===== src/rtl/riscv_test_monitor.sv =====
// Pass/fail monitor for riscv-tests programs: watches PC, register writeback
// and tohost stores, latches a sticky verdict, failing test number and run length.
module riscv_test_monitor #(
  parameter int unsigned      XLEN        = 32,
  parameter logic [XLEN-1:0]  END_PC      = XLEN'(32'h44),
  parameter int unsigned      RES_REG     = 3,
  parameter logic [XLEN-1:0]  TOHOST_ADDR = XLEN'(32'h1000),
  parameter int unsigned      MODE        = 0,
  parameter int unsigned      TIMEOUT     = 5000,
  parameter int unsigned      CNT_W       = 32
) (
  input  logic             clk,
  input  logic             rst,
  input  logic [XLEN-1:0]  pc,
  input  logic             wb_we,
  input  logic [4:0]       wb_addr,
  input  logic [XLEN-1:0]  wb_data,
  input  logic             mem_we,
  input  logic [XLEN-1:0]  mem_addr,
  input  logic [XLEN-1:0]  mem_wdata,
  output logic             done,
  output logic             pass,
  output logic             fail,
  output logic             timeout,
  output logic [XLEN-2:0]  test_num,
  output logic [CNT_W-1:0] cycles
);

  typedef enum logic [1:0] {S_RUN, S_PASS, S_FAIL, S_TMO} state_t;

  localparam bit               USE_PC   = (MODE == 0) || (MODE == 2);
  localparam bit               USE_TH   = (MODE == 1) || (MODE == 2);
  localparam bit               HAS_TMO  = (TIMEOUT != 0);
  localparam logic [CNT_W-1:0] TMO_LAST = CNT_W'(TIMEOUT - 1);

  state_t           state_q, state_d;
  logic [XLEN-1:0]  shadow_q, shadow_d;
  logic             done_q, done_d;
  logic             pass_q, pass_d;
  logic             fail_q, fail_d;
  logic             timeout_q, timeout_d;
  logic [XLEN-2:0]  test_num_q, test_num_d;
  logic [CNT_W-1:0] cycles_q, cycles_d;

  logic             res_wr;
  logic [XLEN-1:0]  res_eff;
  logic             pc_hit;
  logic             th_hit;
  logic [XLEN-1:0]  result;

  // Event detection and next-state / output computation.
  always_comb begin
    state_d    = state_q;
    shadow_d   = shadow_q;
    done_d     = done_q;
    pass_d     = pass_q;
    fail_d     = fail_q;
    timeout_d  = timeout_q;
    test_num_d = test_num_q;
    cycles_d   = cycles_q;

    res_wr  = wb_we && (wb_addr == 5'(RES_REG)) && (RES_REG != 0);
    res_eff = res_wr ? wb_data : shadow_q;
    pc_hit  = USE_PC && (pc == END_PC);
    th_hit  = USE_TH && mem_we && (mem_addr == TOHOST_ADDR);
    result  = th_hit ? mem_wdata : res_eff;

    if (res_wr) begin
      shadow_d = wb_data;
    end

    if (state_q == S_RUN) begin
      if (cycles_q != {CNT_W{1'b1}}) begin
        cycles_d = cycles_q + CNT_W'(1);
      end
      // A real event always beats a timeout landing in the same cycle.
      if (pc_hit || th_hit) begin
        done_d = 1'b1;
        if (result == XLEN'(1)) begin
          state_d    = S_PASS;
          pass_d     = 1'b1;
          test_num_d = '0;
        end else begin
          state_d    = S_FAIL;
          fail_d     = 1'b1;
          test_num_d = result[XLEN-1:1];
        end
      end else if (HAS_TMO && (cycles_q == TMO_LAST)) begin
        state_d    = S_TMO;
        done_d     = 1'b1;
        timeout_d  = 1'b1;
        test_num_d = '0;
      end
    end
  end

  always_ff @(posedge clk or posedge rst) begin
    if (rst) begin
      state_q    <= S_RUN;
      shadow_q   <= '0;
      done_q     <= 1'b0;
      pass_q     <= 1'b0;
      fail_q     <= 1'b0;
      timeout_q  <= 1'b0;
      test_num_q <= '0;
      cycles_q   <= '0;
    end else begin
      state_q    <= state_d;
      shadow_q   <= shadow_d;
      done_q     <= done_d;
      pass_q     <= pass_d;
      fail_q     <= fail_d;
      timeout_q  <= timeout_d;
      test_num_q <= test_num_d;
      cycles_q   <= cycles_d;
    end
  end

  assign done     = done_q;
  assign pass     = pass_q;
  assign fail     = fail_q;
  assign timeout  = timeout_q;
  assign test_num = test_num_q;
  assign cycles   = cycles_q;

endmodule


===== config.mk =====
export PLATFORM = ihp-sg13g2
export DESIGN_NAME = riscv_test_monitor
export DESIGN_NICKNAME = d
export VERILOG_FILES = /design/src/rtl/riscv_test_monitor.sv
export SDC_FILE = /design/constraint.sdc
export NUM_CORES = 1
export LEC_CHECK = 0
export BUFFER_PORTS_ARGS = -buffer_cell sg13g2_buf_1
export CORE_MARGIN = 25
export CORE_UTILIZATION = 44
export DETAILED_ROUTE_END_ITERATION = 7
export HOLD_SLACK_MARGIN = 0.08
export MAX_ROUTING_LAYER = Metal4
export PLACE_DENSITY = 0.73
export RECOVER_POWER = 25
export SYNTH_ARGS = -nofsm -noshare
export SYNTH_HDL_FRONTEND = slang
export SYNTH_SLANG_ARGS = --single-unit

===== constraint.sdc =====
create_clock -name clk -period 2.13 [get_ports clk]
set_input_delay 0.213 -clock clk [delete_from_list [all_inputs] [get_ports clk]]
set_output_delay 0.213 -clock clk [all_outputs]
set_load 0.005 [all_outputs]

==> metrics.yaml, run 1 <==
clk_pin_slew_ps: 40
report.final.hold_viol_count: 0
slew_headroom_pct: 85.9
cts_num_sinks: 101
postSynthNetCount: 515
max_cap_violations: 0
worstSetupEndpointType: "register"
report.power.total_mw: 3.99
ys_types: 33
grt_setup_unrepaired: "no"
cts_repair_resize_count: 0
start_util_pct: 45.3
core_region_area_um2: 17800
grt_use_total_pct: 9.58
globalplace.congestion: 0.703
initial_antenna_violation_count: 0
timing.reg2reg.setup_slack_ps: 550
hold_path.startpoint: "wb_data[31]"
post_synth_top_flop: "sg13g2_dfrbpq_1"
r2r_start: "cycles[8]"
register_area_um2: 4950
wirelength_mm: 17.4
floorplan.die_area_um2: 34400
max-clock-path-buffers: 2
fraction_of_the_core_area_covered_by_cells_at_the_end_of_the_flow_pct: 55.1
critical_path.startpoint_type: "register"
cts_inserted_buffers: 17
post_synth_inst_count: 378
cpMaxStageDelayCell: "sg13g2_and3_1"
worst_ep_arrival_ps: 1800
worst_hold_slack_ps: 100
worst_hold_path.num_cells: 2
fmax_mhz: 634
top_fanout_value_on_the_critical_path: 7
fin_skew_ps: 7.66
routed_via_density: 5.94
floorplan.rows: 35
critical_path_required_ps: 2350
tritoncts: "built"
ctsRootBufferMaster: "sg13g2_buf_4"
reg_to_reg_end: "test_num[25]"
detailroute.via_count: 3443
fillerInstances: 949
drv_fanout: 1
hold_path_class: "input pin to register"
remaining_drc_errors: 0
worstSkewPairLatency_ps: 340
worstMarginPinSlew_ps: 353
htree_num_levels: 4
finalCritPeriodShare_pct: 74.0
drt-pass1-iter-count: 6
worst-setup-path-type: "register to register"
yosysSeqAreaShare_pct: 61.3
routed_wire_length_per_instance_um: 30.0
worst_ir_drop_vdd_mv: 7.90
syn-cell-area_um2: 8080
violated_checks: "max-fanout violations"
worstPathCellList: "and3_1, nand4_1, nor3_1, o21ai_1, buf_2, buf_1, a22oi_1, inv_1"
leading_cell_type_in_the_layout_fill_and_taps_excluded: "sg13g2_buf_1"
yosysWarnings: 1
ios: 204
drtAntennaViolNets: 0
mostFrequentLayoutCells: "sg13g2_buf_1 (168), sg13g2_dfrbpq_1 (101), sg13g2_inv_1 (53)"
nNetsFinal: 708
ys_seq_elements: 101
final_setup_viols: 0
cellPowerDensity_nw_per_um2: 406
die_height_um: 185
post_route_setup_tns_ps: 0
insertedDiodeCount: 0
area_of_the_multi_input_gates_um2: 2700
leakage_nw: 555
worst_case_hold_path_end_point: "shadow_q[31]"
period_minus_slack_ps: 1580
slowest_delay_ps: 250
global_route_wire_length_before_repair_mm: 26.5
layout-drive-gt1-share_pct: 4.83
drt_first_iter_violations: 146
syn_avg_cell_area_um2: 21.4
chipWidth_um: 185
io_buffers: 138
outcome: "finished with violations"
taps: 0
first_global_vias: 3790
globalRoute.totalOverflow: 0
reg2reg_depth: 8
syn_to_final_growth_pct: 21.8
detailedPlacementHpwl_mm: 14.0
maximum_number_of_pins_on_one_net_before_global_route_repair: 17
final_max_slew_viol_count: 0
[per-stage QoR]
| stage | area, um2 | setup slack (ps) | cells |
|---|---|---|---|
| finish | 9840 | 554 | 580 |
| global route | 9840 | 326 | 580 |
| CTS | 9660 | 496 | 569 |
| detailed placement | 9130 | 394 | 536 |
| global placement | 9130 | 467 | 536 |
| floorplan | 8080 | 826 | 378 |
[where the power goes]
group          internal [mW]  switching (mW)
Combinational          0.108          0.0940
Clock                  0.583           0.468
Sequential              2.71          0.0340
Total                   3.40           0.596
[cell type report]
type,instances,area share [%]
Timing Repair Buffer,187,15.3
Clock buffer,17,3.98
Inverter,42,2.32
Clock inverter,11,0.609
Sequential cell,101,50.3
Multi-Input combinational cell,222,27.5
[worst max path at each step]
stage / from / end
after global routing: cycles[8] / test_num[25]
after CTS: cycles[8] / test_num[25]
after floorplan: rst / cycles[0]
after detailed placement: pc[18] / test_num[25]
after global placement: pc[25] / test_num[26]
final: cycles[8] / test_num[25]
[cell usage after synthesis (all sizes together) (10+ instances only)]
master / instances / share of area [%]
nor4: 28 / 4.2
inv: 42 / 2.8
buf: 13 / 2.4
nand3: 12 / 1.3
xnor2: 21 / 3.8
dfrbpq: 101 / 61
nand4: 10 / 1.3
nand2: 18 / 1.6
a22oi: 33 / 4.4
mux2: 34 / 7.6
[cells by family after synthesis]
family | count (synthesis) | synth area share, %
AND/OR/NAND/NOR | 115 | 14.9
buffers and inverters | 55 | 5.28
multiplexers | 34 | 7.64
flip-flops | 101 | 61.3
AO/OA/AOI/OAI | 47 | 6.27
XOR/XNOR | 26 | 4.67
[routing by layer]
metal | GRT usage [%] | wire, um
Metal2 | 17.3 | 9530
Metal3 | 11.0 | 7680
Metal5 | - | 0
Metal4 | 0 | 191
[flip-flops by register name, summed over array words and instances, names as in the netlist]
signal    count
pass          1
state_q       2
shadow_q     32
timeout       1
cycles       32
test_num     31
done          1
fail          1
[what timing repair did]
item,4_1_cts,5_1_grt
endpoints found under the hold margin,5,11
setup endpoints to repair,0,0
hold buffers,5,11
setup buffers,0,0
[worst max-delay path: cells and delay by family (launching register included)]
| family | cells | cell delay, ps |
|---|---|---|
| compound gates | 2 | 320 |
| flops | 1 | 220 |
| buf+inv | 3 | 320 |
| simple gates | 3 | 610 |
No activity file was read; power rests on OpenSTA's default activity.
==> run 2: changes to the inputs <==
--- a/config.mk
+++ b/config.mk
@@ -5,13 +5,14 @@
 export SDC_FILE = /design/constraint.sdc
 export NUM_CORES = 1
 export LEC_CHECK = 0
+export ABC_AREA = 1
 export BUFFER_PORTS_ARGS = -buffer_cell sg13g2_buf_1
 export CORE_MARGIN = 25
-export CORE_UTILIZATION = 44
+export CORE_UTILIZATION = 50
 export DETAILED_ROUTE_END_ITERATION = 7
 export HOLD_SLACK_MARGIN = 0.08
 export MAX_ROUTING_LAYER = Metal4
-export PLACE_DENSITY = 0.73
+export PLACE_DENSITY = 0.78
 export RECOVER_POWER = 25
 export SYNTH_ARGS = -nofsm -noshare
 export SYNTH_HDL_FRONTEND = slang
==> constraint.sdc (replaced) <==
create_clock -name clk -period 1.55 [get_ports clk]
set_input_delay 0.155 -clock clk [delete_from_list [all_inputs] [get_ports clk]]
set_output_delay 0.155 -clock clk [all_outputs]
set_load 0.005 [all_outputs]
==> metrics.yaml, run 2 <==
drt-pass1-iter-count: 5  # -1
layout-drive-gt1-share_pct: 17.4  # +13 points
drv_fanout: 1  # unchanged
synthSimpleGateAreaFrac_pct: 20.3  # +5.4 points
dp_cells: 761  # +42%
routed_wire_length_per_instance_um: 27.7  # -7.6%
synthTopCellsByCount: "sg13g2_dfrbpq_1 (101), sg13g2_o21ai_1 (94), sg13g2_nand2_1 (85)"
final_setup_viols: 32  # +32
chipWidth_um: 180  # -3.0%
yosysWarnings: 1  # unchanged
critical_path.startpoint_type: "register"
grt_use_total_pct: 12.5  # +3.0 points
wirelength_mm: 24.0  # +38%
worst_ep_arrival_ps: 2360  # +560 ps
finalWorstSetupSlack_ps: -614  # -1170 ps
yosysSeqAreaShare_pct: 58.7  # -2.6 points
drtAntennaViolNets: 0  # unchanged
insertedDiodeCount: 0  # unchanged
post_synth_main_area_contributors: "sg13g2_dfrbpq_1 (59%), sg13g2_o21ai_1 (10%), sg13g2_nand2_1 (7.3%)"
outcome: "finished with violations"
post_synth_inst_count: 504  # +33%
violated_checks: "max-fanout violations, negative setup slack"
leakage_nw: 330  # -41%
grt_setup_unrepaired: "yes"
floorplan.die_area_um2: 32400  # -6.0%
final_max_slew_viol_count: 0  # unchanged
cellPowerDensity_nw_per_um2: 458  # +13%
finalCritPeriodShare_pct: 140  # +66 points
report.power.total_mw: 5.78  # +45%
worstSetupEndpointType: "register"
worst_ir_drop_vdd_mv: 13.5  # +70%
start_util_pct: 52.4  # +7.1 points
detailroute.via_count: 5050  # +47%
htree_num_levels: 4  # unchanged
taps: 0  # unchanged
register_area_um2: 4960  # +0.29%
worstPathCellList: "inv_4, nor3_2, nand4_1, nor3_2, nand4_1, nor3_2, nand4_1, nor3_2, nand4_1, nor2b_1, nand2_1, nand2_2, buf_8, buf_16, nand2_2, o21ai_1"
postLayoutCellArea_um2: 12600  # +28%
cp_top_family: "simple AND/OR/NAND/NOR gates"
leading_cell_type_in_the_layout_fill_and_taps_excluded: "sg13g2_buf_1"
synthDominantAreaCellType: "sg13g2_dfrbpq_1"
ys_seq_elements: 101  # unchanged
worst-setup-path-type: "register to register"
slowest_delay_ps: 210  # -40 ps
drt_first_iter_violations: 491  # +240%
post-synth-top-count-cell: "sg13g2_dfrbpq_1"
ys_types: 23  # -30%
fmax_mhz: 462  # -27%
main_combinational_cell_family_by_area_after_synthesis: "simple AND/OR/NAND/NOR gates"
critical_path_required_ps: 1750  # -600 ps
globalplace.congestion: 0.667  # -5.2%
globalRoute.totalOverflow: 0  # unchanged
slew_headroom_pct: 87.4  # +1.5 points
cts_inserted_buffers: 17  # unchanged
syn_to_final_growth_pct: 49.8
cts_num_sinks: 101  # unchanged
tritoncts: "built"
ctsRootBufferMaster: "sg13g2_buf_4"
syn-cell-area_um2: 8430  # +4.4%
postSynthNetCount: 641  # +24%
post_synth_top_flop: "sg13g2_dfrbpq_1"
postPlaceCellArea_um2: 10700  # +17%
period_minus_slack_ps: 2160  # +588 ps
cpMaxStageDelayCell: "sg13g2_dfrbpq_2"
core_region_area_um2: 16100  # -9.7%
area_of_the_multi_input_gates_um2: 3270  # +21%
synth_mux_area_share_pct: 0  # -7.6 points
remaining_drc_errors: 0  # unchanged
fillerInstances: 589  # -38%
io_buffers: 138  # unchanged
floorplan.rows: 33  # -5.7%
worstSkewPairLatency_ps: 350  # about the same
die_height_um: 180  # -3.0%
hold_path_class: "input pin to register"
mostFrequentLayoutCells: "sg13g2_buf_1 (290), sg13g2_o21ai_1 (94), sg13g2_dfrbpq_1 (93)"
worstMarginPinSlew_ps: 315  # -37.9 ps
synth_compound_area_share_pct: 10.8  # +4.6 points
max-clock-path-buffers: 2  # unchanged
maximum_number_of_pins_on_one_net_before_global_route_repair: 17  # unchanged
fraction_of_the_core_area_covered_by_cells_at_the_end_of_the_flow_pct: 78.5  # +23 points
top_fanout_value_on_the_critical_path: 7  # unchanged
initial_antenna_violation_count: 0  # unchanged
syn_avg_cell_area_um2: 16.7  # -22%
detailedPlacementHpwl_mm: 16.1  # +15%
dp_slack_ps: -371  # -765 ps
timing.critical_path.buf_inv: 3  # unchanged
clk_pin_slew_ps: 40  # about the same
global_route_wire_length_before_repair_mm: 32.6  # +23%
report.final.hold_viol_count: 0  # unchanged
ios: 204  # unchanged
max_cap_violations: 0  # unchanged
yosys.area.top_type_share_pct: 58.7  # -2.6 points
layoutNonFillerInstCount: 864  # +49%
nNetsFinal: 992  # +40%
routed_via_density: 5.84  # -1.5%
post_synth_xor_area_fraction_pct: 3.79  # -0.89 points
first_global_vias: 4801  # +27%
fin_skew_ps: 11.2  # +3.52 ps
==> run 2: cell types whose count changed in the layout (fill, tap and decap cells not counted), moves of 11 or more <==
cell | before | now
sg13g2_buf_16 | 0 | 12
sg13g2_nor3_2 | 1 | 12
sg13g2_nor4_1 | 25 | 11
sg13g2_nand2b_1 | 5 | 34
sg13g2_mux2_1 | 34 | 0
sg13g2_nand2_2 | 0 | 54
sg13g2_buf_1 | 168 | 290
sg13g2_nand2_1 | 18 | 32
sg13g2_o21ai_1 | 5 | 94
sg13g2_inv_1 | 53 | 70
sg13g2_a22oi_1 | 33 | 0
sg13g2_buf_8 | 16 | 36
==> run 2: path summary, 6_finish.rpt <==
path | from | end | slack, ps | depth (start not counted)
min in group asynchronous | rst | cycles[5] | 280 | 3
setup reg to reg | cycles[2] | cycles[13] | -610 | 16
max in group asynchronous | rst | shadow_q[12] | 850 | 4
setup / recovery | cycles[2] | cycles[13] | -610 | 16
hold reg to reg | fail | fail | 280 | 1
hold / removal | wb_data[5] | shadow_q[5] | 120 | 3
==> run 2: metrics by stage <==
step                hold slack [ps]  setup TNS, ps
floorplan                       260         -12190
global placement                272          -6790
detailed placement              277         -11030
CTS                            85.6          -9960
global route                   97.5         -22980
finish                          116         -17200
==> run 2: logic make-up (layout without fill, tap and decap cells) <==
| kind of cell | Yosys count | count (layout) |
|---|---|---|
| and+or+nand+nor | 195 | 195 |
| DFF | 101 | 101 |
| AOI/OAI and AO/OA | 100 | 100 |
| buffers and inverters | 86 | 446 |
| xor gates and xnor gates | 22 | 22 |
==> run 2: where the power goes <==
group / internal, mW / total [mW] / switching (mW)
clock network: 0.802 / 1.48 / 0.680
registers: 3.74 / 3.77 / 0.0275
logic: 0.246 / 0.531 / 0.285
total: 4.79 / 5.78 / 0.992
==> run 2: area by class of cell <==
class	instances	share of cell area [%]
multi-input cells	317	25.9
inverters	62	2.77
clock buffers	17	3.10
repair buffers	356	28.5
clock inverters	11	0.474
flip-flops and latches	101	39.3
==> run 2: routing by layer <==
metal	wire, um	part of all wire (%)	GRT usage (%)	vias up
Metal1	-	-	-	2456
Metal2	13400	56	24.5	2342
Metal3	8910	37	12.7	252
Metal4	1610	6.7	0.466	0
Metal5	0	0	-	-
==> run 2: tightest hold or removal path: cells and delay by family <==
| kind | cells | cell delay [ps] |
|---|---|---|
| buffers and inverters | 2 | 140 |
| AOI/OAI and AO/OA | 1 | 100 |
==> run 2: what timing repair did <==
action	4_1_cts	5_1_grt
setup buffers	47	12
hold buffers	22	0
endpoints found under the hold margin	22	0
resized for setup	18	81
setup endpoints to repair	32	68
pin swaps	4	16
gates cloned	0	0
==> run 3: changes to the inputs <==
--- a/config.mk
+++ b/config.mk
@@ -10,10 +10,12 @@
 export CORE_MARGIN = 25
 export CORE_UTILIZATION = 50
 export DETAILED_ROUTE_END_ITERATION = 7
+export GPL_TIMING_DRIVEN = 0
 export HOLD_SLACK_MARGIN = 0.08
 export MAX_ROUTING_LAYER = Metal4
 export PLACE_DENSITY = 0.78
 export RECOVER_POWER = 25
+export REMOVE_ABC_BUFFERS = 1
 export SYNTH_ARGS = -nofsm -noshare
 export SYNTH_HDL_FRONTEND = slang
 export SYNTH_SLANG_ARGS = --single-unit
==> constraint.sdc (replaced) <==
create_clock -name clk -period 2.5 [get_ports clk]
set_input_delay 0.25 -clock clk [delete_from_list [all_inputs] [get_ports clk]]
set_output_delay 0.25 -clock clk [all_outputs]
set_load 0.005 [all_outputs]
==> metrics.yaml, run 3 (synthesis results as in run 2) <==
outcome: "finished with violations"
violated_checks: "max-fanout violations"
report.final.hold_viol_count: 0  # unchanged
worst-setup-path-type: "register to register"
worstPathCellList: "nand2_2, nor3_2, nand4_1, nor3_2, nand4_1, nor3_2, nand4_1, nor3_2, nand4_1, nor2b_1, nand2_1, nand2_1, buf_2, buf_4, nand2_1, o21ai_1"
grt_use_total_pct: 10.8  # -1.7 points
post_route_setup_tns_ps: 0  # +17,200 ps
power.sequential.fraction_pct: 67.4  # +2.2 points
clk_pin_slew_ps: 40  # about the same
top_fanout_value_on_the_critical_path: 8  # +1
ctsRootBufferMaster: "sg13g2_buf_4"
maximum_number_of_pins_on_one_net_before_global_route_repair: 17  # unchanged
drtAntennaViolNets: 0  # unchanged
power_switching_uw: 556  # -44%
combinationalPowerShare_pct: 6.3  # -2.9 points
timing.critical_path.buf_inv: 2  # -1
wirelength_mm: 18.9  # -21%
leading_cell_type_in_the_layout_fill_and_taps_excluded: "sg13g2_buf_1"
floorplan.die_area_um2: 32400  # unchanged
worstSkewPairLatency_ps: 340  # about the same
max-clock-path-buffers: 2  # unchanged
globalplace.congestion: 0.671  # +0.69%
start_util_pct: 52.4  # unchanged
cellPowerDensity_nw_per_um2: 340  # -26%
clockPowerShare_pct: 26.3  # +0.7 points
fmax_mhz: 428  # -7.4%
worst_hold_slack_ps: 139  # +23.4 ps
period_minus_slack_ps: 2340  # +174 ps
worst_ir_drop_vdd_mv: 2.78  # -79%
initial_antenna_violation_count: 0  # unchanged
hold_path_class: "input pin to register"
critical_path_required_ps: 2710  # +960 ps
worstSetupEndpointType: "register"
leakage_nw: 424  # +28%
insertedDiodeCount: 0  # unchanged
top_layer: "Metal4"
detailroute.wirelength.metal4_um: 467  # -71%
slowest_delay_ps: 230  # +20 ps
max_cap_violations: 0  # unchanged
tritoncts: "built"
ios: 204  # unchanged
taps: 0  # unchanged
dr_wl_metal3_mm: 8.19  # -8.1%
cts_inserted_buffers: 17  # unchanged
routed_wire_length_per_instance_um: 26.8  # -3.2%
cpMaxStageDelayCell: "sg13g2_dfrbpq_1"
first_global_vias: 4182  # -13%
drv_fanout: 1  # unchanged
cp_top_family: "simple AND/OR/NAND/NOR gates"
final_max_slew_viol_count: 0  # unchanged
global_route_wire_length_before_repair_mm: 28.2  # -13%
remaining_drc_errors: 0  # unchanged
fraction_of_power_spent_switching_nets_pct: 16.1  # -1.1 points
finalCritPeriodShare_pct: 93.5  # -46 points
metal2_length_mm: 10.3  # -23%
fin_skew_ps: 7.05  # -4.12 ps
core_region_area_um2: 16100  # unchanged
slew_headroom_pct: 83.7  # -3.8 points
chipWidth_um: 180  # unchanged
nNetsFinal: 834  # -16%
die_height_um: 180  # unchanged
layout-drive-gt1-share_pct: 5.38  # -12 points
detailedPlacementHpwl_mm: 14.9  # -7.6%
htree_num_levels: 4  # unchanged
floorplan.rows: 33  # unchanged
final_setup_viols: 0  # -100%
cts_num_sinks: 101  # unchanged
drt_first_iter_violations: 223  # -55%
routed_via_density: 5.79  # -0.93%
intPower_mw: 2.90  # -39%
detailroute.via_count: 4088  # -19%
io_buffers: 138  # unchanged
worstMarginPinSlew_ps: 409  # +94.2 ps
mostFrequentLayoutCells: "sg13g2_buf_1 (189), sg13g2_dfrbpq_1 (100), sg13g2_o21ai_1 (94)"
drt-pass1-iter-count: 4  # -1
worst_ep_arrival_ps: 2540  # +180 ps
globalRoute.totalOverflow: 0  # unchanged
syn_to_final_growth_pct: 20.6
critical_path.startpoint_type: "register"
[run 3: changes by cell type in the layout (fill, tap and decap cells not counted), moves of 12 or more]
cell and change:
sg13g2_buf_16 -12, sg13g2_buf_8 -20, sg13g2_nand2_2 -53, sg13g2_dlygate4sd3_1 -22
sg13g2_buf_1 -101, sg13g2_nand2_1 +53
[run 3: worst min-delay path, delay by kind of cell]
kind                   cells  cell delay [ps]
buffers and inverters      2               80
AOI/OAI and AO/OA          1               80
[run 3: area by class of cell]
cell class                      instances  area, um2
Fill cell                             817       5940
Sequential cell                       101       4950
Multi-Input combinational cell        317       2960
Timing Repair Buffer                  198       1460
Clock buffer                           17        392
Inverter                               62        339
Clock inverter                         11       59.9
[run 3: power groups by stage]
stage	Sequential, mW	Combinational [mW]	Clock [mW]
final	2.33	0.217	0.909
after CTS	2.33	0.217	0.924
after detailed placement	2.36	0.214	0
after global routing	2.34	0.246	0.983
after global placement	2.37	0.201	0
after floorplan	2.36	0.148	0
[run 3: worst paths after layout]
check	startpoint	to	slack, ps	cells past startpoint
setup / recovery	cycles[1]	cycles[10]	160	16
setup reg to reg	cycles[1]	cycles[10]	160	16
min in group asynchronous	rst	test_num[28]	380	4
hold reg to reg	done	done	280	1
hold / removal	wb_data[0]	shadow_q[0]	140	3
max in group asynchronous	rst	cycles[25]	1470	6
[run 3: timing repair]
action                                  4_1_cts  5_1_grt
setup buffers                                 1       13
hold buffers                                  0        0
gates resized for setup                       0       13
endpoints found under the setup margin       21       32
pin swaps                                     0        8
[run 3: through the flow]
| step | cells | worst slack [ps] | power [mW] | utilization, % | cell area, um2 |
|---|---|---|---|---|---|
| after floorplan | 480 | -693 | 2.51 | - | 8230 |
| after global placement | 618 | -1710 | 2.57 | 57.3 | 9230 |
| after detailed placement | 664 | -103 | 2.57 | 59.4 | 9570 |
| after CTS | 693 | 5.25 | 3.47 | 62.2 | 10000 |
| after global routing | 706 | -107 | 3.57 | 63.1 | 10200 |
| final | 706 | 162 | 3.46 | 63.1 | 10200 |
[run 3: per-layer routing]
metal,vias to the layer above,global-route usage [%]
Metal3,108,11.8
Metal5,-,-
Metal2,1847,20.3
Metal1,2133,-
Metal4,0,0.141
